This run uses the IHP SG13G2 PDK with a modified .lib file. The gates' delay, capacitance and power values were changed, so the results differ from those of the original IHP SG13G2. The other PDK files (.lef, .gds, wire RC) are unchanged.

File: src/rtl/frame_extremum_tracker_pkg.sv
// Shared definitions for the frame extremum tracker: comparator result codes,
// FSM state encodings and the sample type.
package frame_extremum_tracker_pkg;

    localparam int DATA_W = 4;

    typedef logic [DATA_W-1:0] sample_t;
    typedef logic [1:0]        cmp_code_t;

    // Codes understood by the downstream magnitude comparator stage.
    localparam cmp_code_t CMP_EQ  = 2'b00;
    localparam cmp_code_t CMP_AGT = 2'b01;
    localparam cmp_code_t CMP_BGT = 2'b10;

    localparam logic [1:0] S_IDLE = 2'd0;
    localparam logic [1:0] S_ACC  = 2'd1;
    localparam logic [1:0] S_HOLD = 2'd2;

    function automatic cmp_code_t cmp_encode(input sample_t a, input sample_t b);
        if (a > b)      return CMP_AGT;
        else if (b > a) return CMP_BGT;
        else            return CMP_EQ;
    endfunction

endpackage

File: src/rtl/frame_extremum_tracker_if.sv
// Sample-in and record-out handshakes of the frame extremum tracker.
// The slave modport is the tracker's view, the master modport the environment's.
interface frame_extremum_tracker_if #(
    parameter int IDX_W = 4,
    parameter int CNT_W = 4
);
    import frame_extremum_tracker_pkg::*;

    logic             in_valid;
    sample_t          in_data;
    logic             in_last;
    logic             in_ready;

    logic             out_valid;
    logic             out_ready;
    sample_t          out_max;
    sample_t          out_min;
    logic [IDX_W-1:0] out_max_idx;
    logic [CNT_W-1:0] out_rise_cnt;
    logic [IDX_W-1:0] out_len;
    logic             out_overflow;

    modport slave (
        input  in_valid, in_data, in_last, out_ready,
        output in_ready, out_valid, out_max, out_min, out_max_idx,
               out_rise_cnt, out_len, out_overflow
    );

    modport master (
        output in_valid, in_data, in_last, out_ready,
        input  in_ready, out_valid, out_max, out_min, out_max_idx,
               out_rise_cnt, out_len, out_overflow
    );

endinterface

File: src/rtl/frame_extremum_tracker_mag_cmp4.sv
// Combinational 4-bit unsigned magnitude comparator producing a shared result code.
module mag_cmp4
    import frame_extremum_tracker_pkg::*;
(
    input  sample_t   a,
    input  sample_t   b,
    output cmp_code_t code
);

    always_comb begin
        code = cmp_encode(a, b);
    end

endmodule

File: src/rtl/frame_extremum_tracker.sv
// Streams a frame of 4-bit samples, tracks max/min/argmax/rise count and
// presents one registered result record per frame.
module frame_extremum_tracker
    import frame_extremum_tracker_pkg::*;
#(
    parameter int MAX_LEN = 15,
    parameter int IDX_W   = 4,
    parameter int CNT_W   = 4
) (
    input  logic                     clk,
    input  logic                     reset,
    frame_extremum_tracker_if.slave  bus
);

    localparam logic [IDX_W-1:0] MAX_LEN_C = IDX_W'(MAX_LEN);

    logic [1:0]       state_q, state_d;
    sample_t          max_q, max_d;
    sample_t          min_q, min_d;
    sample_t          prev_q, prev_d;
    logic [IDX_W-1:0] idx_q, idx_d;
    logic [IDX_W-1:0] len_q, len_d;
    logic [CNT_W-1:0] rise_q, rise_d;

    logic             ovld_q, ovld_d;
    sample_t          omax_q, omax_d;
    sample_t          omin_q, omin_d;
    logic [IDX_W-1:0] oidx_q, oidx_d;
    logic [CNT_W-1:0] orise_q, orise_d;
    logic [IDX_W-1:0] olen_q, olen_d;
    logic             oovf_q, oovf_d;

    cmp_code_t        cmp_max, cmp_min, cmp_prev;
    logic             xfer;

    function automatic logic [CNT_W-1:0] sat_inc(input logic [CNT_W-1:0] v);
        return (&v) ? v : v + 1'b1;
    endfunction

    mag_cmp4 u_cmp_max  (.a(bus.in_data), .b(max_q),  .code(cmp_max));
    mag_cmp4 u_cmp_min  (.a(bus.in_data), .b(min_q),  .code(cmp_min));
    mag_cmp4 u_cmp_prev (.a(bus.in_data), .b(prev_q), .code(cmp_prev));

    // in_ready depends on the state register alone, never on out_ready.
    assign bus.in_ready = (state_q != S_HOLD);
    assign xfer         = bus.in_valid && (state_q != S_HOLD);

    always_comb begin
        state_d = state_q;
        max_d   = max_q;
        min_d   = min_q;
        prev_d  = prev_q;
        idx_d   = idx_q;
        len_d   = len_q;
        rise_d  = rise_q;
        ovld_d  = ovld_q;
        omax_d  = omax_q;
        omin_d  = omin_q;
        oidx_d  = oidx_q;
        orise_d = orise_q;
        olen_d  = olen_q;
        oovf_d  = oovf_q;

        case (state_q)
            S_IDLE: begin
                if (xfer) begin
                    max_d   = bus.in_data;
                    min_d   = bus.in_data;
                    prev_d  = bus.in_data;
                    idx_d   = '0;
                    rise_d  = '0;
                    len_d   = IDX_W'(1);
                    state_d = S_ACC;
                end
            end
            S_ACC: begin
                if (xfer) begin
                    // Equal samples leave max alone so the earliest max index survives.
                    if (cmp_max == CMP_AGT) begin
                        max_d = bus.in_data;
                        idx_d = len_q;
                    end
                    if (cmp_min == CMP_BGT) begin
                        min_d = bus.in_data;
                    end
                    if (cmp_prev == CMP_AGT) begin
                        rise_d = sat_inc(rise_q);
                    end
                    prev_d = bus.in_data;
                    len_d  = len_q + 1'b1;
                end
            end
            S_HOLD: begin
                if (bus.out_ready) begin
                    ovld_d  = 1'b0;
                    state_d = S_IDLE;
                end
            end
            default: begin
                state_d = S_IDLE;
            end
        endcase

        if (xfer && (bus.in_last || len_d == MAX_LEN_C)) begin
            state_d = S_HOLD;
            ovld_d  = 1'b1;
            omax_d  = max_d;
            omin_d  = min_d;
            oidx_d  = idx_d;
            orise_d = rise_d;
            olen_d  = len_d;
            oovf_d  = !bus.in_last;
        end
    end

    always_ff @(posedge clk) begin
        if (reset) begin
            state_q <= S_IDLE;
            max_q   <= '0;
            min_q   <= '0;
            prev_q  <= '0;
            idx_q   <= '0;
            len_q   <= '0;
            rise_q  <= '0;
            ovld_q  <= 1'b0;
            omax_q  <= '0;
            omin_q  <= '0;
            oidx_q  <= '0;
            orise_q <= '0;
            olen_q  <= '0;
            oovf_q  <= 1'b0;
        end else begin
            state_q <= state_d;
            max_q   <= max_d;
            min_q   <= min_d;
            prev_q  <= prev_d;
            idx_q   <= idx_d;
            len_q   <= len_d;
            rise_q  <= rise_d;
            ovld_q  <= ovld_d;
            omax_q  <= omax_d;
            omin_q  <= omin_d;
            oidx_q  <= oidx_d;
            orise_q <= orise_d;
            olen_q  <= olen_d;
            oovf_q  <= oovf_d;
        end
    end

    assign bus.out_valid    = ovld_q;
    assign bus.out_max      = omax_q;
    assign bus.out_min      = omin_q;
    assign bus.out_max_idx  = oidx_q;
    assign bus.out_rise_cnt = orise_q;
    assign bus.out_len      = olen_q;
    assign bus.out_overflow = oovf_q;

endmodule

File: src/flat_wrapper.sv
// flat-port wrapper written by rule: the top's interface ports become plain ports
module frame_extremum_tracker_flat import frame_extremum_tracker_pkg::*;
#(
    parameter int MAX_LEN = 15,
    parameter int IDX_W   = 4,
    parameter int CNT_W   = 4
)
  (clk, reset, bus_in_valid, bus_in_data, bus_in_last, bus_out_ready, bus_in_ready, bus_out_valid, bus_out_max, bus_out_min, bus_out_max_idx, bus_out_rise_cnt, bus_out_len, bus_out_overflow);
  frame_extremum_tracker_if #(.IDX_W(IDX_W), .CNT_W(CNT_W)) bus_i ();
  input  logic clk;
  input  logic reset;
  input wire logic [$bits(bus_i.in_valid)-1:0] bus_in_valid;
  input wire logic [$bits(bus_i.in_data)-1:0] bus_in_data;
  input wire logic [$bits(bus_i.in_last)-1:0] bus_in_last;
  input wire logic [$bits(bus_i.out_ready)-1:0] bus_out_ready;
  output wire logic [$bits(bus_i.in_ready)-1:0] bus_in_ready;
  output wire logic [$bits(bus_i.out_valid)-1:0] bus_out_valid;
  output wire logic [$bits(bus_i.out_max)-1:0] bus_out_max;
  output wire logic [$bits(bus_i.out_min)-1:0] bus_out_min;
  output wire logic [$bits(bus_i.out_max_idx)-1:0] bus_out_max_idx;
  output wire logic [$bits(bus_i.out_rise_cnt)-1:0] bus_out_rise_cnt;
  output wire logic [$bits(bus_i.out_len)-1:0] bus_out_len;
  output wire logic [$bits(bus_i.out_overflow)-1:0] bus_out_overflow;
  assign bus_i.in_valid = bus_in_valid;
  assign bus_i.in_data = bus_in_data;
  assign bus_i.in_last = bus_in_last;
  assign bus_i.out_ready = bus_out_ready;
  assign bus_in_ready = bus_i.in_ready;
  assign bus_out_valid = bus_i.out_valid;
  assign bus_out_max = bus_i.out_max;
  assign bus_out_min = bus_i.out_min;
  assign bus_out_max_idx = bus_i.out_max_idx;
  assign bus_out_rise_cnt = bus_i.out_rise_cnt;
  assign bus_out_len = bus_i.out_len;
  assign bus_out_overflow = bus_i.out_overflow;
  frame_extremum_tracker #(.MAX_LEN(MAX_LEN), .IDX_W(IDX_W), .CNT_W(CNT_W)) u_core (.clk(clk), .reset(reset), .bus(bus_i));
endmodule
File: config.mk
export PLATFORM = ihp-sg13g2
export DESIGN_NAME = frame_extremum_tracker_flat
export DESIGN_NICKNAME = d
export VERILOG_FILES = /design/src/rtl/frame_extremum_tracker_pkg.sv /design/src/rtl/frame_extremum_tracker_if.sv /design/src/rtl/frame_extremum_tracker_mag_cmp4.sv /design/src/rtl/frame_extremum_tracker.sv /design/src/flat_wrapper.sv
export SDC_FILE = /design/constraint.sdc
export NUM_CORES = 1
export LEC_CHECK = 0
export BUFFER_PORTS_ARGS = -buffer_cell sg13g2_buf_2
export CAP_MARGIN = 20
export CORE_ASPECT_RATIO = 1.2
export CORE_MARGIN = 22
export CORE_UTILIZATION = 50
export CTS_CLUSTER_SIZE = 5
export DETAILED_ROUTE_END_ITERATION = 16
export GPL_TIMING_DRIVEN = 0
export LIB_FILES = /design/modified/sg13g2_stdcell_typ_1p20V_25C.lib
export PLACE_DENSITY = 0.82
export SYNTH_ARGS = -nofsm -noshare
export SYNTH_HDL_FRONTEND = slang
export SYNTH_SLANG_ARGS = --single-unit
File: constraint.sdc
create_clock -name clk -period 1.2 [get_ports clk]
set_clock_uncertainty 0.2 [all_clocks]
set_input_delay 0.12 -clock clk [delete_from_list [all_inputs] [get_ports clk]]
set_output_delay 0.12 -clock clk [all_outputs]
set_load 0.03 [all_outputs]
File: ihp-sg13g2_excerpts/config.mk
# From ihp-sg13g2/config.mk (excerpt)
# A value set with ?= is a default, which the design's own settings replace.
export DONT_USE_CELLS += \
sg13g2_lgcp_1 \
sg13g2_sighold \
sg13g2_slgcp_1 \
sg13g2_dfrbp_2
export MIN_ROUTING_LAYER    ?= Metal2
export MAX_ROUTING_LAYER    ?= Metal5
File: ihp-sg13g2_excerpts/tech.lef
# From ihp-sg13g2/lef/sg13g2_tech.lef (excerpt)
LAYER Metal1
  TYPE ROUTING ;
  DIRECTION HORIZONTAL ;
  PITCH 0.42 ;
  WIDTH 0.16 ;
END Metal1
LAYER Metal2
  TYPE ROUTING ;
  DIRECTION VERTICAL ;
  PITCH 0.48 ;
  WIDTH 0.20 ;
END Metal2
LAYER Metal3
  TYPE ROUTING ;
  DIRECTION HORIZONTAL ;
  PITCH 0.42 ;
  WIDTH 0.20 ;
END Metal3
LAYER Metal4
  TYPE ROUTING ;
  DIRECTION VERTICAL ;
  PITCH 0.48 ;
  WIDTH 0.20 ;
END Metal4
LAYER Metal5
  TYPE ROUTING ;
  DIRECTION HORIZONTAL ;
  PITCH 0.42 ;
  WIDTH 0.20 ;
END Metal5
# From ihp-sg13g2/lef/sg13g2_stdcell.lef (excerpt)
SITE CoreSite
  CLASS CORE ;
  SIZE 0.48 BY 3.78 ;
END CoreSite
File: ihp-sg13g2_excerpts/setRC.tcl
# From ihp-sg13g2/setRC.tcl (excerpt)
# Resistance in kohm and capacitance in pF, per um of wire. Final timing uses extracted values instead.
set_layer_rc -layer Metal2 -resistance 2.53519E-03 -capacitance 1.69121E-04
set_layer_rc -layer Metal3 -resistance 1.54329E-03 -capacitance 1.82832E-04
set_layer_rc -layer Metal4 -resistance 6.31424E-04 -capacitance 1.66454E-04
set_layer_rc -layer Metal5 -resistance 6.84051E-04 -capacitance 8.57431E-05
set_wire_rc -signal -resistance 2.07259E-03 -capacitance 1.73072E-04
set_wire_rc -clock -resistance 2.48603E-03 -capacitance 1.44812E-04
File: ihp-sg13g2_excerpts/modified/cells.lib
/* Modified .lib (not the original IHP SG13G2 values) */
/* An excerpt, not the whole library; the values are the modified ones that the flow read. It holds,
   for a selection of cell families, the type with the most total area after synthesis of the first
   run. It also covers part of the worst setup path after layout of the first run. Delay tables are
   given for some arcs of that path, cut to the rows and columns near its slews and loads. Where
   several tables fit an arc's edges, the slowest sets its delay; tables that set no delay on this
   path are left out. Further tables are examples, with their first few index points only. Other
   cells, attributes and tables are omitted. */
/* /design/modified/sg13g2_stdcell_typ_1p20V_25C.lib (modified) */
library (sg13g2_stdcell_typ_1p20V_25C) {
  delay_model : table_lookup;
  capacitive_load_unit (1,pf);
  leakage_power_unit : "1pW";
  time_unit : "1ns";
  voltage_unit : "1V";
  input_threshold_pct_fall : 50;
  input_threshold_pct_rise : 50;
  nom_voltage : 1.2;
  output_threshold_pct_fall : 50;
  output_threshold_pct_rise : 50;
  slew_lower_threshold_pct_fall : 20;
  slew_lower_threshold_pct_rise : 20;
  slew_upper_threshold_pct_fall : 80;
  slew_upper_threshold_pct_rise : 80;
  power_lut_template (POWER_7x7ds1) {
    variable_1 : input_transition_time;
    variable_2 : total_output_net_capacitance;
  }
  lu_table_template (TIMING_DELAY_7x7ds1) {
    variable_1 : input_net_transition;
    variable_2 : total_output_net_capacitance;
  }
  power_lut_template (passive_POWER_7x1ds1) {
    variable_1 : input_transition_time;
  }
  cell (sg13g2_a21oi_1) {
    area : 9.072;
    cell_leakage_power : 175.15;
    pin (Y) {
      direction : "output";
      function : "!((A1*A2)+B1)";
      max_capacitance : 0.3;
      timing () {
        related_pin : "A2";
        timing_sense : negative_unate;
        timing_type : combinational;
        cell_rise (TIMING_DELAY_7x7ds1) {
          index_1 ("0.0186, 0.0966");
          index_2 ("0.001, 0.0234");
          values ( \
            "0.0384618, 0.130516", \
            "0.0581871, 0.153746" \
          );
        }
      }
      internal_power () {
        related_pin : "B1";
        rise_power (POWER_7x7ds1) {
          index_1 ("0.0186, 0.0966");
          index_2 ("0.001, 0.0234, 0.039");
          values ( \
            "0.00222683, 0.00267113, 0.00263014", \
            "0.0021678, 0.00242401, 0.0024717" \
          );
        }
      }
    }
    pin (A1) {
      direction : "input";
      capacitance : 0.00295364;
    }
    pin (A2) {
      direction : "input";
      capacitance : 0.0029885;
    }
    pin (B1) {
      direction : "input";
      capacitance : 0.00282072;
    }
  }
  cell (sg13g2_and3_1) {
    area : 12.7008;
    cell_leakage_power : 228.793;
    pin (X) {
      direction : "output";
      function : "(A*B*C)";
      max_capacitance : 0.3;
      timing () {
        related_pin : "A";
        timing_sense : positive_unate;
        timing_type : combinational;
        cell_rise (TIMING_DELAY_7x7ds1) {
          index_1 ("0.0186, 0.0966");
          index_2 ("0.001, 0.0234");
          values ( \
            "0.0710213, 0.130751", \
            "0.096143, 0.156276" \
          );
        }
      }
    }
    pin (A) {
      direction : "input";
      capacitance : 0.00273858;
    }
    pin (B) {
      direction : "input";
      capacitance : 0.00271556;
    }
    pin (C) {
      direction : "input";
      capacitance : 0.00272428;
    }
  }
  cell (sg13g2_buf_8) {
    area : 23.5872;
    cell_leakage_power : 713.471;
    pin (X) {
      direction : "output";
      function : "A";
      max_capacitance : 2.4;
    }
    pin (A) {
      direction : "input";
      capacitance : 0.00959367;
    }
  }
  cell (sg13g2_dfrbpq_1) {
    area : 48.9888;
    cell_leakage_power : 730.038;
    pin (Q) {
      direction : "output";
      function : "IQ";
      max_capacitance : 0.3;
      timing () {
        related_pin : "CLK";
        timing_sense : non_unate;
        timing_type : rising_edge;
        cell_rise (TIMING_DELAY_7x7ds1) {
          index_1 ("0.0186, 0.0966");
          index_2 ("0.001, 0.0234, 0.039");
          values ( \
            "0.104729, 0.148443, 0.177464", \
            "0.129902, 0.174, 0.2031" \
          );
        }
      }
    }
    pin (CLK) {
      direction : "input";
      capacitance : 0.00299125;
      internal_power () {
        rise_power (passive_POWER_7x1ds1) {
          index_1 ("0.0186, 0.0966, 0.174");
          values ( \
            "0.0180063, 0.0173766, 0.0174196" \
          );
        }
      }
    }
    pin (D) {
      direction : "input";
      capacitance : 0.00153319;
    }
    pin (RESET_B) {
      direction : "input";
      capacitance : 0.00549359;
    }
    ff (IQ,IQN) {
      clear : "RESET_B'";
      clocked_on : "CLK";
      next_state : "D";
    }
  }
  cell (sg13g2_dlygate4sd3_1) {
    area : 16.3296;
    pin (X) {
      direction : "output";
      function : "A";
      max_capacitance : 0.3;
      timing () {
        related_pin : "A";
        timing_sense : positive_unate;
        timing_type : combinational;
        cell_rise (TIMING_DELAY_7x7ds1) {
          index_1 ("0.0186, 0.0966");
          index_2 ("0.001, 0.0234, 0.039");
          values ( \
            "0.217382, 0.266462, 0.294713", \
            "0.242971, 0.292075, 0.320275" \
          );
        }
      }
    }
    pin (A) {
      direction : "input";
      capacitance : 0.00168196;
    }
  }
  cell (sg13g2_inv_1) {
    area : 5.4432;
    cell_leakage_power : 90.7246;
    pin (Y) {
      direction : "output";
      function : "!(A)";
      max_capacitance : 0.3;
      timing () {
        related_pin : "A";
        timing_sense : negative_unate;
        timing_type : combinational;
        cell_rise (TIMING_DELAY_7x7ds1) {
          index_1 ("0.0186, 0.0966");
          index_2 ("0.001, 0.0234");
          values ( \
            "0.0148066, 0.0611258", \
            "0.02868, 0.0917129" \
          );
        }
      }
    }
    pin (A) {
      direction : "input";
      capacitance : 0.0030395;
    }
  }
  cell (sg13g2_mux2_1) {
    area : 18.144;
    cell_leakage_power : 312.851;
    pin (X) {
      direction : "output";
      function : "(!S*A0)+(S*A1)";
      max_capacitance : 0.3;
      timing () {
        related_pin : "S";
        timing_sense : negative_unate;
        timing_type : combinational;
        when : "(A0 * !A1)";
        cell_fall (TIMING_DELAY_7x7ds1) {
          index_1 ("0.0186, 0.0966, 0.174");
          index_2 ("0.001, 0.0234");
          values ( \
            "0.0887085, 0.130998", \
            "0.110075, 0.152318", \
            "0.12369, 0.165858" \
          );
        }
      }
    }
    pin (A0) {
      direction : "input";
      capacitance : 0.00314202;
    }
    pin (A1) {
      direction : "input";
      capacitance : 0.00325961;
    }
    pin (S) {
      direction : "input";
      capacitance : 0.00570685;
    }
  }
  cell (sg13g2_nand2_1) {
    area : 7.2576;
    cell_leakage_power : 80.4331;
    pin (Y) {
      direction : "output";
      function : "!(A*B)";
      max_capacitance : 0.3;
      timing () {
        related_pin : "A";
        timing_sense : negative_unate;
        timing_type : combinational;
        cell_rise (TIMING_DELAY_7x7ds1) {
          index_1 ("0.0186, 0.0966, 0.174");
          index_2 ("0.001, 0.0234, 0.039");
          values ( \
            "0.0184016, 0.0703568, 0.105378", \
            "0.0354015, 0.104906, 0.141176", \
            "0.0438852, 0.132279, 0.172882" \
          );
        }
      }
    }
    pin (A) {
      direction : "input";
      capacitance : 0.00279935;
    }
    pin (B) {
      direction : "input";
      capacitance : 0.00288878;
    }
  }
  cell (sg13g2_nor2_1) {
    area : 7.2576;
    cell_leakage_power : 76.2896;
    pin (Y) {
      direction : "output";
      function : "!(A+B)";
      max_capacitance : 0.3;
    }
    pin (A) {
      direction : "input";
      capacitance : 0.00319271;
    }
    pin (B) {
      direction : "input";
      capacitance : 0.00306501;
    }
  }
  cell (sg13g2_nor2b_1) {
    area : 9.072;
    pin (Y) {
      direction : "output";
      function : "!(A+!B_N)";
      max_capacitance : 0.3;
      timing () {
        related_pin : "B_N";
        timing_sense : positive_unate;
        timing_type : combinational;
        cell_rise (TIMING_DELAY_7x7ds1) {
          index_1 ("0.0186, 0.0966");
          index_2 ("0.001, 0.0234");
          values ( \
            "0.0647015, 0.182879", \
            "0.0948861, 0.213287" \
          );
        }
      }
    }
    pin (A) {
      direction : "input";
      capacitance : 0.00306965;
    }
    pin (B_N) {
      direction : "input";
      capacitance : 0.00237923;
    }
  }
  cell (sg13g2_o21ai_1) {
    area : 9.072;
    cell_leakage_power : 149.435;
    pin (Y) {
      direction : "output";
      function : "!((A1+A2)*B1)";
      max_capacitance : 0.3;
      timing () {
        related_pin : "A1";
        timing_sense : negative_unate;
        timing_type : combinational;
        cell_fall (TIMING_DELAY_7x7ds1) {
          index_1 ("0.0186, 0.0966, 0.174");
          index_2 ("0.001, 0.0234");
          values ( \
            "0.0486598, 0.148453", \
            "0.0768728, 0.185383", \
            "0.0943803, 0.216613" \
          );
        }
      }
      internal_power () {
        related_pin : "B1";
        rise_power (POWER_7x7ds1) {
          index_1 ("0.0186, 0.0966");
          index_2 ("0.001, 0.0234, 0.039");
          values ( \
            "0.00281361, 0.00366683, 0.00365417", \
            "0.00255881, 0.0032747, 0.00333945" \
          );
        }
      }
    }
    pin (A1) {
      direction : "input";
      capacitance : 0.00286582;
    }
    pin (A2) {
      direction : "input";
      capacitance : 0.00283951;
    }
    pin (B1) {
      direction : "input";
      capacitance : 0.00272819;
    }
  }
  cell (sg13g2_or4_1) {
    area : 14.5152;
    cell_leakage_power : 145.208;
    pin (X) {
      direction : "output";
      function : "(A+B+C+D)";
      max_capacitance : 0.3;
      timing () {
        related_pin : "A";
        timing_sense : positive_unate;
        timing_type : combinational;
        cell_rise (TIMING_DELAY_7x7ds1) {
          index_1 ("0.0186, 0.0966, 0.174");
          index_2 ("0.001, 0.0234");
          values ( \
            "0.0695765, 0.141307", \
            "0.113949, 0.185522", \
            "0.144611, 0.217456" \
          );
        }
      }
    }
    pin (A) {
      direction : "input";
      capacitance : 0.00248434;
    }
    pin (B) {
      direction : "input";
      capacitance : 0.00239726;
    }
    pin (C) {
      direction : "input";
      capacitance : 0.00236581;
    }
    pin (D) {
      direction : "input";
      capacitance : 0.002287;
    }
  }
  cell (sg13g2_tiehi) {
    area : 7.2576;
    cell_leakage_power : 53.4208;
    pin (L_HI) {
      direction : "output";
      function : "1";
    }
  }
  cell (sg13g2_xor2_1) {
    area : 14.5152;
    cell_leakage_power : 184.817;
    pin (X) {
      direction : "output";
      function : "(A^B)";
      max_capacitance : 0.3;
      timing () {
        related_pin : "A";
        timing_sense : non_unate;
        timing_type : combinational;
        cell_rise (TIMING_DELAY_7x7ds1) {
          index_1 ("0.0186, 0.0966");
          index_2 ("0.001, 0.0234, 0.039");
          values ( \
            "0.0499173, 0.162067, 0.238878", \
            "0.0742387, 0.190202, 0.267263" \
          );
        }
      }
    }
    pin (A) {
      direction : "input";
      capacitance : 0.00505584;
    }
    pin (B) {
      direction : "input";
      capacitance : 0.00451934;
    }
  }
}
Results with the modified .lib:
* Yosys cells after proc, flatten, opt, wreduce, memory -nomap -nowiden *
Index checks and enable logic that the tools add are counted.
Widths: inputs -> output; s select.

operators by class
  multiplexer cells = 33
  order comparisons = 6
  reduce and logical (&&, ||, !) cells = 14
  $add $sub $neg = 2
  eq/ne operators = 12
  bitwise gates (word level) = 1

operator list
  kind                 number
  $mux 4               15
  $pmux 4 s2           5
  $gt 4x4->1           6
  $mux 2               9
  $add 4x1->4 const B  2
  $eq 2x1->1 const B   3
  $pmux 2 s3           1
  $reduce_and 3->1     2
  $eq 2x2->1 const B   2
  $eq 4x4->1 const B   1
  $ne 2x1->1 const B   2
  $ne 2x2->1 const B   2
  $reduce_and 2->1     2
  $reduce_and 4->1     1
  $reduce_bool 2->1    2
  $reduce_or 2->1      2
  $mux 1               3
  $ne 3x1->1 const B   1
  $ne 3x2->1 const B   1
  $logic_and 1x1->1    2
  $logic_not 2->1      1
  $logic_not 1->1      1
  $logic_or 1x1->1     1
  $not 1->1            1

word-level totals
  register bits after elaboration = 48
  input bits = 9
  output and inout port bits = 23
  logic and storage cells = 83

* Depth between registers and ports, before layout *
Gate-level depths: netlist of the first run.

  word-level depth = 9
  mapped depth = 7
  depth with buffers taken out = 5

* By module *
From an unflattened synthesis of the first run, not the netlist that was laid out.

second synthesis, totals
  cell total of the unflattened synthesis = 303
  area, all modules = 4794.4 um^2

modules (own cells, without submodules)
  module                  cells each  sequential area each (um^2)  area an instance (um^2)  instances
  frame_extremum_tracker  255         2351.5                       4288.2                   1
  mag_cmp4                16          0.0                          168.7                    3

* Least setup slack after synthesis of the first run *
OpenSTA, ideal clock, no wires.

  path type = register to register
  start point = register u_core.state_q[0]
  end point = register u_core.omin_q[0] (netlist: u_core.bus.out_min[0])
  data arrival time = 671 ps
  clock period less this slack = 950 ps
  buffers on the path = 1
  data required time = 921 ps
  cell stages (with the launch flop) = 7
  setup slack = 250 ps
  library setup time = 79 ps
  path through = dfrbpq_1 buf_8 nand2b_2 and3_2 nor2_2 or4_1 nand3_1

between the ends
  longest elaborated chain between the ends = 7
  elaborated cells on any way between the ends = 13
  those cells by class = eq/ne: 3; mux: 6; reduce/logical: 4

ends and longest elaborated chain
  what                       RTL line                                                    RTL
  start, declared            frame_extremum_tracker.sv:17                                logic [1:0] state_q, state_d;
  start signal, assigned     frame_extremum_tracker.sv:133                               state_q <= state_d;
  $ne 2x2->1 *               --
  named net bus_in_ready     flat_wrapper.sv:16                                          output wire logic [$bits(bus_i.in_ready)-1:0] bus_in_ready;
  $logic_and 1x1->1 *        frame_extremum_tracker.sv:46                                assign xfer = bus.in_valid && (state_q != S_HOLD);
  $mux 4 (on tied branches)  frame_extremum_tracker.sv:77, frame_extremum_tracker.sv:66
  $pmux 4 s2                 frame_extremum_tracker.sv:64                                case (state_q)
  $eq 4x4->1                 frame_extremum_tracker.sv:104                               if (xfer && (bus.in_last || len_d == MAX_LEN_C)) begin
  $logic_or 1x1->1           frame_extremum_tracker.sv:104
  $logic_and 1x1->1          frame_extremum_tracker.sv:104
  end signal, assigned       frame_extremum_tracker.sv:142                               omin_q <= omin_d;
  end, declared              frame_extremum_tracker.sv:27                                sample_t omin_q, omin_d;

The timed path passes the listed nets; every way through them passes the cells marked *.
A chain may end at the register's enable or synchronous reset.

* Worst setup path after layout of the first run *
  start point = input bus_in_data[1]
  end point = register u_core.omax_q[2] (netlist: u_core.bus.out_max[2])

between the ends
  longest elaborated chain between the ends = 7
  elaborated cells on any way between the ends = 8
  those cells by class = order compare: 2; eq/ne: 1; mux: 5

ends and longest elaborated chain
  what                  RTL line                          RTL
  start, declared       flat_wrapper.sv:13                input wire logic [$bits(bus_i.in_data)-1:0] bus_in_data;
  $gt 4x4->1            frame_extremum_tracker_pkg.sv:21  else if (b > a) return CMP_BGT;
  $mux 2                frame_extremum_tracker_pkg.sv:21
  $mux 2 *              frame_extremum_tracker_pkg.sv:20  if (a > b) return CMP_AGT;
  $eq 2x1->1 *          frame_extremum_tracker.sv:79      if (cmp_max == CMP_AGT) begin
  $mux 4 *              frame_extremum_tracker.sv:79
  $mux 4 *              frame_extremum_tracker.sv:77      if (xfer) begin
  $pmux 4 s2 *          frame_extremum_tracker.sv:64
  end signal, assigned  frame_extremum_tracker.sv:141     omax_q <= omax_d;
  end, declared         frame_extremum_tracker.sv:26      sample_t omax_q, omax_d;

Every way passes the cells marked *; elsewhere a longest branch is shown, timed or not.

* Use of the excerpt's cells after synthesis of the first run *
instances and area
  library cell      number  area of all instances (um^2)
  dfrbpq_1          48      2351.5
  a21oi_1           27      244.9
  o21ai_1           21      190.5
  nand2_1           25      181.4
  nor2_1            23      166.9
  mux2_1            9       163.3
  inv_1             24      130.6
  nor2b_1           8       72.6
  buf_8             3       70.8
  and3_1            5       63.5
  xor2_1            2       29.0
  or4_1             1       14.5
  tiehi             1       7.3
  other types (22)  91      948.6
  total             288     4635.5

* Slew, load and delay along the final worst setup path of the first run *
Extracted parasitics: loads include the wires, and delays are computed at the effective capacitance, not at the whole load.

start of the path
  path type = input to register
  input arrival = 0.1200 ns

arc by arc
  library cell   arc     transitions  input wire delay (ns)  slew at the input (ns)  load capacitance (pF)  arc delay (ns)  arrival at the output (ns)
  dlygate4sd3_1  A->X    rise->rise   0.0000                 0.0001                  0.0039                 0.2177          0.3378
  buf_2          A->X    rise->rise   0.0000                 0.0238                  0.0340                 0.0684          0.4062
  nor2b_1        B_N->Y  rise->rise   0.0006                 0.0493                  0.0044                 0.0946          0.5013
  o21ai_1        A1->Y   rise->fall   0.0000                 0.0501                  0.0106                 0.1041          0.6055
  buf_1          A->X    fall->fall   0.0001                 0.0841                  0.0049                 0.0568          0.6624
  a221oi_1       A2->Y   fall->rise   0.0000                 0.0170                  0.0092                 0.1340          0.7965
  buf_2          A->X    rise->rise   0.0002                 0.1254                  0.0292                 0.0920          0.8886
  mux2_1         S->X    rise->fall   0.0009                 0.0447                  0.0115                 0.1156          1.0051
  a21oi_1        A2->Y   fall->rise   0.0001                 0.0372                  0.0041                 0.0560          1.0612

at the end point
  data arrival time = 1.0613 ns
  data required time = 1.0613 ns
  setup slack = 0.0000 ns

Results with the modified .lib:
==> results of run 1 <==
## stage by stage
stage,std cells,utilization (%),worst slack [ns]
after floorplan,335,-,0.250
after global placement,366,59.0,0.103
after detailed placement,380,60.1,-0.0544
after CTS,397,62.9,0.0150
after global routing,403,63.5,-0.0320
final,403,63.5,-0.0000161
## worst min-delay path by stage
stage | to | cells past startpoint
after floorplan | u_core.prev_q[0] | 2
after global placement | u_core.bus.out_len[2] | 2
after detailed placement | u_core.bus.out_len[2] | 2
after CTS | u_core.bus.out_overflow | 3
after global routing | u_core.bus.out_len[2] | 2
final | u_core.bus.out_len[2] | 2
## synth_stat cells
library cell   n  area, sq um
a21o_1         4         50.8
a21oi_1       27          245
a221oi_1       7          102
a22oi_1        8         86.8
and2_1         4         36.3
and3_1         5         63.5
and3_2         2         25.4
and4_1         2         29.0
buf_1          8         58.1
buf_2          4         36.3
buf_8          3         70.8
dfrbpq_1      48         2350
inv_1         24          131
mux2_1         9          163
nand2_1       25          181
nand2_2        1         10.9
nand2b_1      15          136
nand2b_2       2         29.0
nand3_1       11         99.8
nand3b_1       2         25.4
nand4_1        5         54.4
nor2_1        23          167
nor2_2         1         10.9
nor2b_1        8         72.6
nor2b_2        1         12.7
nor3_1         9         81.6
nor3_2         1         16.3
nor4_1         1         10.9
o21ai_1       21          191
or2_1          1         9.07
or3_1          1         12.7
or4_1          1         14.5
tiehi          1         7.26
xnor2_1        1         14.5
xor2_1         2         29.0
## state kept, by name, indices dropped and copies added (netlist names), 4 cells and up
name,flops
u_core.bus.out_len,4
u_core.bus.out_rise_cnt,4
u_core.max_q,4
u_core.prev_q,4
u_core.min_q,4
u_core.rise_q,4
u_core.len_q,4
u_core.bus.out_max,4
u_core.idx_q,4
u_core.bus.out_min,4
u_core.bus.out_max_idx,4
## layer usage
layer   vias up  wire (microns)  share of wire (%)
Metal1     1207               -                  -
Metal2     1062            5450                 55
Metal3      125            3680                 37
Metal4        2             822                8.2
Metal5        -              19               0.19
## power groups by stage
stage                     registers, mW  logic (mW)  clock network (mW)
after floorplan                    3.81       0.249                   0
after global placement             3.77       0.395                   0
after detailed placement           3.78       0.421                   0
after CTS                          3.75       0.438               0.645
after global routing               3.75       0.492               0.701
final                              3.75       0.455               0.635
## cell type report
type,count,area share (%)
plain buffers,15,2.95
clock buffers,9,2.31
inverters,24,2.31
multi-input cells,200,35.0
flip-flops and latches,48,41.5
tie cells,48,6.15
repair buffers,59,9.74
## worst max-delay path, delay by kind of cell
| kind | cells | cell delay (ns) |
|---|---|---|
| buffers and inverters | 4 | 0.44 |
| AO/OA/AOI/OAI | 3 | 0.29 |
| multiplexers | 1 | 0.12 |
| AND/OR/NAND/NOR | 1 | 0.09 |
## repair_timing
item	in CTS	in global routing
pin swaps	2	5
hold buffers	6	0
setup endpoints to repair	6	19
hold endpoints to repair	16	0
setup buffers	2	6
gates resized for setup	1	4
## logic make-up (layout without fill, tap and decap cells)
family / count (synthesis) / after routing / share of synthesized area (%)
flops: 48 / 48 / 50.7
other cells: 1 / 48 / 0.157
mux: 9 / 9 / 3.52
simple gates: 121 / 121 / 23.7
xor+xnor: 3 / 3 / 0.939
compound gates: 67 / 67 / 14.6
buf+inv: 39 / 107 / 6.38
==> metrics, run 1 <==
Seq/Total Area, Yosys between 50 and 60%; status complete, but fails checks; Final Cycle Share 100%; Die X-Extent roughly 130 microns; Most Crowded Layer GR Metal2; final WL between 9000 and 10000 microns; global route overflow 0; Post-DP Area around 0.0054 sq mm; first-pass GRT wire length 15300 microns; Initial Util between 50 and 60%; area of the multi-input gates around 0.002 sq mm; fin worst setup slack -0.0000161 ns; H-tree depth 3; Sw Ratio around 14%; total core area around 0.0089 sq mm; CP max FO 7; critical path type input port to flop; Mapped Area 0.00464 sq mm; Sw Pwr about 670 uW; Total Routing Usage GR between 7 and 8%; Max-slew headroom just over 90%; clk buf depth 2; R2R Path End u_core.bus.out_max_idx[0]; GR Layer Usage Metal2 between 20% and 30%; Final Power around 4.8 mW; Std-Cell Rows 27; hold slack around 0.00028 ns; Final Hold Viols 0; TritonRoute pass-1 iters 4; vias in the first global route between 2k and 2.5k; Reg clk slew, reported paths approximately 0.030 ns; Clk pwr share 13.1%; crit-path max cell delay roughly 0.22 ns; post-synth cell types 35; Finished Cell Area around 0.0057 sq mm; crit path max-delay cell type dlygate4sd3_1; Yosys warning total 1; Pint about 4.2 mW; Clk Latency, worst-skew pair roughly 0.15 ns; Crit path arrival time between 1 and 1.5 ns; CTS Buf Count 9; largest net degree at the start of global routing 9; estimated wirelength of the detail-placed design approximately 7600 microns; Flop pwr share ~78%; area grow syn2layout 22.1%; DRC violations left 0; max-fanout violation count 0; fraction of layout cells with a size suffix above 1 14.9%; die footprint just under 0.02 sq mm; R2R Path Start u_core.state_q[0]; Worst R2R Path Depth 9; syn_area_per_cell around 16 sq um; most frequent cells in the layout dfrbpq_1 (48), tiehi (48), buf_2 (39); Max Cap Violations 0; Period minus WS final approximately 1.2 ns; setup TNS -0.0000161 ns; startpoint types input port; nature of the critical path endpoint flop; final slew viol count 0; root buf cell buf_4; Max IR drop VDD around 12 mV; routed vias ~2.4k; GR Util Metal4 0.218%; failing checks negative setup slack; flip-flop and latch count after synthesis 48; P_leak approximately 230 nW; initial antenna violation count 0; Die Height ~150 microns; Well Taps 0; Critical Path, Cell by Cell dlygate4sd3_1 > buf_2 > nor2b_1 > o21ai_1 > buf_1 > a221oi_1 > buf_2 > mux2_1 > a21oi_1; Max Clock Freq roughly 830 MHz; wire length per cell between 20 and 25 microns; Layout Nets 414; DR iter-0 viols roughly 220; CP required roughly 1.1 ns; boundary pin count 32; CP startpoint bus_in_data[1]; via/cell ratio approximately 5.9; Slew @ Worst Pin approximately 0.21 ns; reg2reg setup slack about 0.07 ns; Filler cells between 400 and 500; Reg area around 0.0024 sq mm; clock sink total 48; post-route ant nets 0; Synth Instances 288; Metal3 usage under 10%; PwrDens around 850 mW/mm^2; port buffer count 31; crit path to u_core.bus.out_max[2]; most numerous cell on the critical path buf_2; final setup violating endpoints 1; TritonCTS clock tree built; path type of the worst min-delay path flop to flop; min-delay src u_core.bus.out_len[2]; Comb pwr share under 10%; ANT cells 0; RePlAce Congestion a little under 0.5
Note: power is estimated with default switching activity, not from simulation.
==> run 2, diff against run 1 <==
--- a/config.mk
+++ b/config.mk
@@ -9,12 +9,12 @@
 export CAP_MARGIN = 20
 export CORE_ASPECT_RATIO = 1.2
 export CORE_MARGIN = 22
-export CORE_UTILIZATION = 50
+export CORE_UTILIZATION = 45
 export CTS_CLUSTER_SIZE = 5
 export DETAILED_ROUTE_END_ITERATION = 16
 export GPL_TIMING_DRIVEN = 0
 export LIB_FILES = /design/modified/sg13g2_stdcell_typ_1p20V_25C.lib
-export PLACE_DENSITY = 0.82
+export PLACE_DENSITY = 0.75
 export SYNTH_ARGS = -nofsm -noshare
 export SYNTH_HDL_FRONTEND = slang
 export SYNTH_SLANG_ARGS = --single-unit
Results with the modified .lib:
==> metrics, run 2 (synthesized netlist as in run 1, its figures left out) <==
status complete, no violations; routed vias 2381; RePlAce Congestion around 0.47; path type of the worst min-delay path flop to flop; reg2reg setup slack about 0.09 ns; Sw Ratio between 10% and 20%; H-tree depth 3; via/cell ratio 5.89; Clk pwr share between 10% and 20%; DR WL Metal3 3690 microns; Max IR drop VDD approximately 6.8 mV; Comb pwr share under 10%; area grow syn2layout 22.4%; Metal4 routed WL approximately 700 microns; PwrDens 851 mW/mm^2; DR iter-0 viols 95; port buffer count 31; Initial Util approximately 46%; fin worst setup slack 0.0660 ns; boundary pin count 32; Post-DP Area around 0.0054 sq mm; largest net degree at the start of global routing 9; Finished Core Util about 56%; vias in the first global route between 2k and 2.5k; wire length per cell about 24 microns; Reg clk slew, reported paths around 0.030 ns; global route overflow 0; clk buf depth 2; Worst R2R Path Depth 9; final WL approximately 10000 microns; first-pass GRT wire length around 15000 microns; Finished Cell Area between 0.005 and 0.006 sq mm; fraction of layout cells with a size suffix above 1 ~15%; die footprint about 0.021 sq mm; Final Power a little under 5 mW; Total Routing Usage GR approximately 6.7%; Metal2 wire length between 5000 and 6000 microns; Hold Path Stages 2; Max Cap Violations 0; hold slack about 0.00026 ns; Filler cells approximately 570; max-fanout violation count 0; clock sink total 48; root buf cell buf_4; estimated wirelength of the detail-placed design approximately 7600 microns; final slew viol count 0; critical path type input port to flop; Reg area around 0.0024 sq mm; TritonRoute pass-1 iters 4; Die X-Extent 137 microns; total core area 0.0101 sq mm; Crit path arrival time about 1 ns; RSZ-0062 raised after global routing false; cell count after placement between 300 and 400; Final Cycle Share between 90% and 100%; Max-slew headroom 91.9%; Well Taps 0; Slew @ Worst Pin a little over 0.2 ns; Max Clock Freq slightly below 900 MHz; final cell count without fillers ~400; Final Hold Viols 0; TritonCTS clock tree built; setup TNS 0 ns; post-route ant nets 0; P_leak 298 nW; Sw Pwr between 600 and 700 uW; Layout Nets 415; Die Height roughly 160 microns; area of the multi-input gates between 0.0015 and 0.002 sq mm; most frequent cells in the layout dfrbpq_1 (48), tiehi (48), buf_2 (41); CP required around 1.1 ns; CP max FO 7; Std-Cell Rows 29; initial antenna violation count 0; CTS Buf Count 9; Flop pwr share between 70% and 80%; dpl ws -0.0221 ns; nature of the critical path endpoint flop; Period minus WS final approximately 1.1 ns; Pint ~4.2 mW; Clk Latency, worst-skew pair ~0.14 ns; DRC violations left 0; startpoint types input port; final setup violating endpoints 0; ANT cells 0
[run 2: cell count changes in the layout (fill, tap and decap cells not counted), sizes merged]
cell         before  now
dlygate4sd3       6    7
[run 2: metal layers]
layer / share of wire [%] / GRT usage [%]
Metal2: 56 / 18.8
Metal3: 37 / 9.02
Metal4: 6.9 / 0.222
Metal5: 0.020 / 0
[run 2: repair_timing]
item | CTS | global route
pin swaps | 1 | 1
resized for setup | 0 | 5
hold endpoints to repair | 17 | 0
endpoints found under the setup margin | 5 | 16
setup buffers | 2 | 6
cloned | 0 | 0
hold buffers | 7 | 0
[run 2: area by class of cell]
class | count | share of cell area, %
Tie cell | 48 | 6.14
Inverter | 24 | 2.30
Sequential cell | 48 | 41.4
Buffer | 15 | 2.91
Clock buffer | 9 | 2.30
Multi-Input combinational cell | 200 | 34.9
Timing Repair Buffer | 60 | 9.98
[run 2: worst paths after layout]
kind                                            start                        end
worst min-delay path            u_core.bus.out_len[2]      u_core.bus.out_len[2]
worst max-delay path                   bus_in_data[1]  u_core.bus.out_max_idx[2]
worst max register to register      u_core.state_q[0]      u_core.bus.out_len[3]
worst min register to register  u_core.bus.out_len[2]      u_core.bus.out_len[2]
[run 2: power by group through the flow]
stage / combinational [mW] / clock [mW] / sequential, mW
floorplan: 0.249 / 0 / 3.81
global placement: 0.396 / 0 / 3.77
detailed placement: 0.422 / 0 / 3.78
CTS: 0.441 / 0.651 / 3.75
global route: 0.494 / 0.711 / 3.75
finish: 0.452 / 0.629 / 3.75
[run 2: critical path, stage by stage]
cell	delay, ns
dlygate4sd3_1	0.22
buf_2	0.06
nor2b_1	0.09
o21ai_1	0.10
a221oi_1	0.12
buf_1	0.10
mux2_1	0.13
a21oi_1	0.05
==> run 3, diff against run 2 <==
--- a/config.mk
+++ b/config.mk
@@ -12,7 +12,7 @@
 export CORE_UTILIZATION = 45
 export CTS_CLUSTER_SIZE = 5
 export DETAILED_ROUTE_END_ITERATION = 16
-export GPL_TIMING_DRIVEN = 0
+export GPL_TIMING_DRIVEN = 1
 export LIB_FILES = /design/modified/sg13g2_stdcell_typ_1p20V_25C.lib
 export PLACE_DENSITY = 0.75
 export SYNTH_ARGS = -nofsm -noshare
Results with the modified .lib:
==> metrics, run 3 (synthesized netlist as in run 1, its figures left out) <==
Max IR drop VDD between 9 and 10 mV; area grow syn2layout 20.6%; TritonRoute pass-1 iters 4; Final Hold Viols 0; status complete, no violations; max-fanout violation count 0; CP required approximately 1.1 ns; ANT cells 0; Max Cap Violations 0; CP startpoint bus_in_data[0]; min-delay src u_core.prev_q[0]; Period minus WS final 1.16 ns; H-tree depth 3; RePlAce Congestion between 0.4 and 0.5; DR iter-0 viols between 90 and 100; Final Cycle Share a little under 100%; PwrDens 859 mW/mm^2; wire length per cell between 20 and 25 microns; R2R Path Start u_core.len_q[2]; critical path type input port to flop; initial antenna violation count 0; Max-slew headroom 90.9%; P_leak 301 nW; Post-DP Area about 0.0053 sq mm; Total Routing Usage GR between 5 and 6%; DRC violations left 0; estimated wirelength of the detail-placed design slightly below 7000 microns; global route overflow 0; Post-CTS Setup Repair Bufs 0; R2R Path End u_core.state_q[1]; final slew viol count 0; via/cell ratio between 5 and 6; Reg clk slew, reported paths 0.03 ns; most frequent cells in the layout dfrbpq_1 (48), tiehi (48), buf_2 (32); Slew @ Worst Pin approximately 0.23 ns; Filler cells 574; CTS Buf Count 9; startpoint types input port; vias in the first global route roughly 2.2k; final WL slightly below 9000 microns; Finished Cell Area roughly 0.0056 sq mm; fraction of layout cells with a size suffix above 1 about an eighth; first-pass GRT wire length between 10000 and 15000 microns; routed vias roughly 2.3k; CP max FO 7; Initial Util between 40% and 50%; Final Power around 4.8 mW; largest net degree at the start of global routing 9; RSZ-0062 raised after global routing false; Worst R2R Path Depth 6; clock sink total between 40 and 50; Clk Latency, worst-skew pair 0.14 ns; final setup violating endpoints 0; reg2reg setup slack 0.08 ns; root buf cell buf_4; TritonCTS clock tree built; crit path to u_core.bus.out_max[0]; port buffer count 31; Crit path arrival time 1.02 ns; Die Height around 160 microns; setup TNS 0 ns; die footprint approximately 0.021 sq mm; nature of the critical path endpoint flop; path type of the worst min-delay path flop to flop; boundary pin count 32; Layout Nets ~410; Well Taps 0; Max Clock Freq approximately 860 MHz; Die X-Extent between 100 and 150 microns; Std-Cell Rows 29; total core area 0.0101 sq mm; post-route ant nets 0; clk buf depth 2
==> run 3: cell count changes in the layout (fill, tap and decap cells not counted), sizes merged <==
cell / delta
dlygate4sd3: +3
buf: -9
==> run 3: through the flow <==
stage                     hold slack, ns  cells  worst slack [ns]  util [%]
after floorplan                  -0.0143    335             0.250         -
after global placement          -0.00897    379             0.103      52.4
after detailed placement        -0.00928    379            0.0748      52.4
after CTS                        0.00190    398            0.0315      55.3
after global routing             0.00537    398            0.0122      55.4
final                            0.00186    398            0.0417      55.4
==> run 3: area by class of cell <==
class | count | area [sq um] | area share, %
sequential | 48 | 2350 | 42.1
multi-input combinational | 200 | 1980 | 35.4
timing repair buffer | 69 | 650 | 11.6
tie | 48 | 348 | 6.23
clock buffer | 9 | 131 | 2.34
inverter | 24 | 131 | 2.34
==> run 3: routing by layer <==
layer	global-route usage (%)	wire length, microns
Metal5	0	20
Metal4	0	413
Metal3	7.87	3250
Metal2	17.0	5000
==> run 3: how the worst min path moves through the flow <==
stage / end / slack [ns] / cells after the start
after detailed placement: u_core.bus.out_min[1] / -0.009 / 2
after floorplan: u_core.prev_q[0] / -0.01 / 2
final: u_core.prev_q[0] / 0.002 / 2
after global placement: u_core.bus.out_min[1] / -0.009 / 2
after global routing: u_core.bus.out_overflow / 0.005 / 3
after CTS: u_core.bus.out_overflow / 0.002 / 3
==> run 3: power breakdown <==
part           total (mW)  switching [mW]  internal, mW
clock network       0.641           0.368         0.272
registers            3.75          0.0404          3.71
logic               0.418           0.239         0.178
==> run 3: worst max-delay path, stage by stage <==
cell and delay [ns]:
dlygate4sd3_1 0.22, buf_2 0.07, nor2b_1 0.10, o21ai_1 0.10, a221oi_1 0.22, mux2_1 0.15, a21oi_1 0.05
==> run 3: timing repair <==
action | in CTS | in global routing
hold endpoints to repair | 19 | 0
hold buffers | 10 | 0
endpoints found under the setup margin | 0 | 1
gates resized for setup | 0 | 1
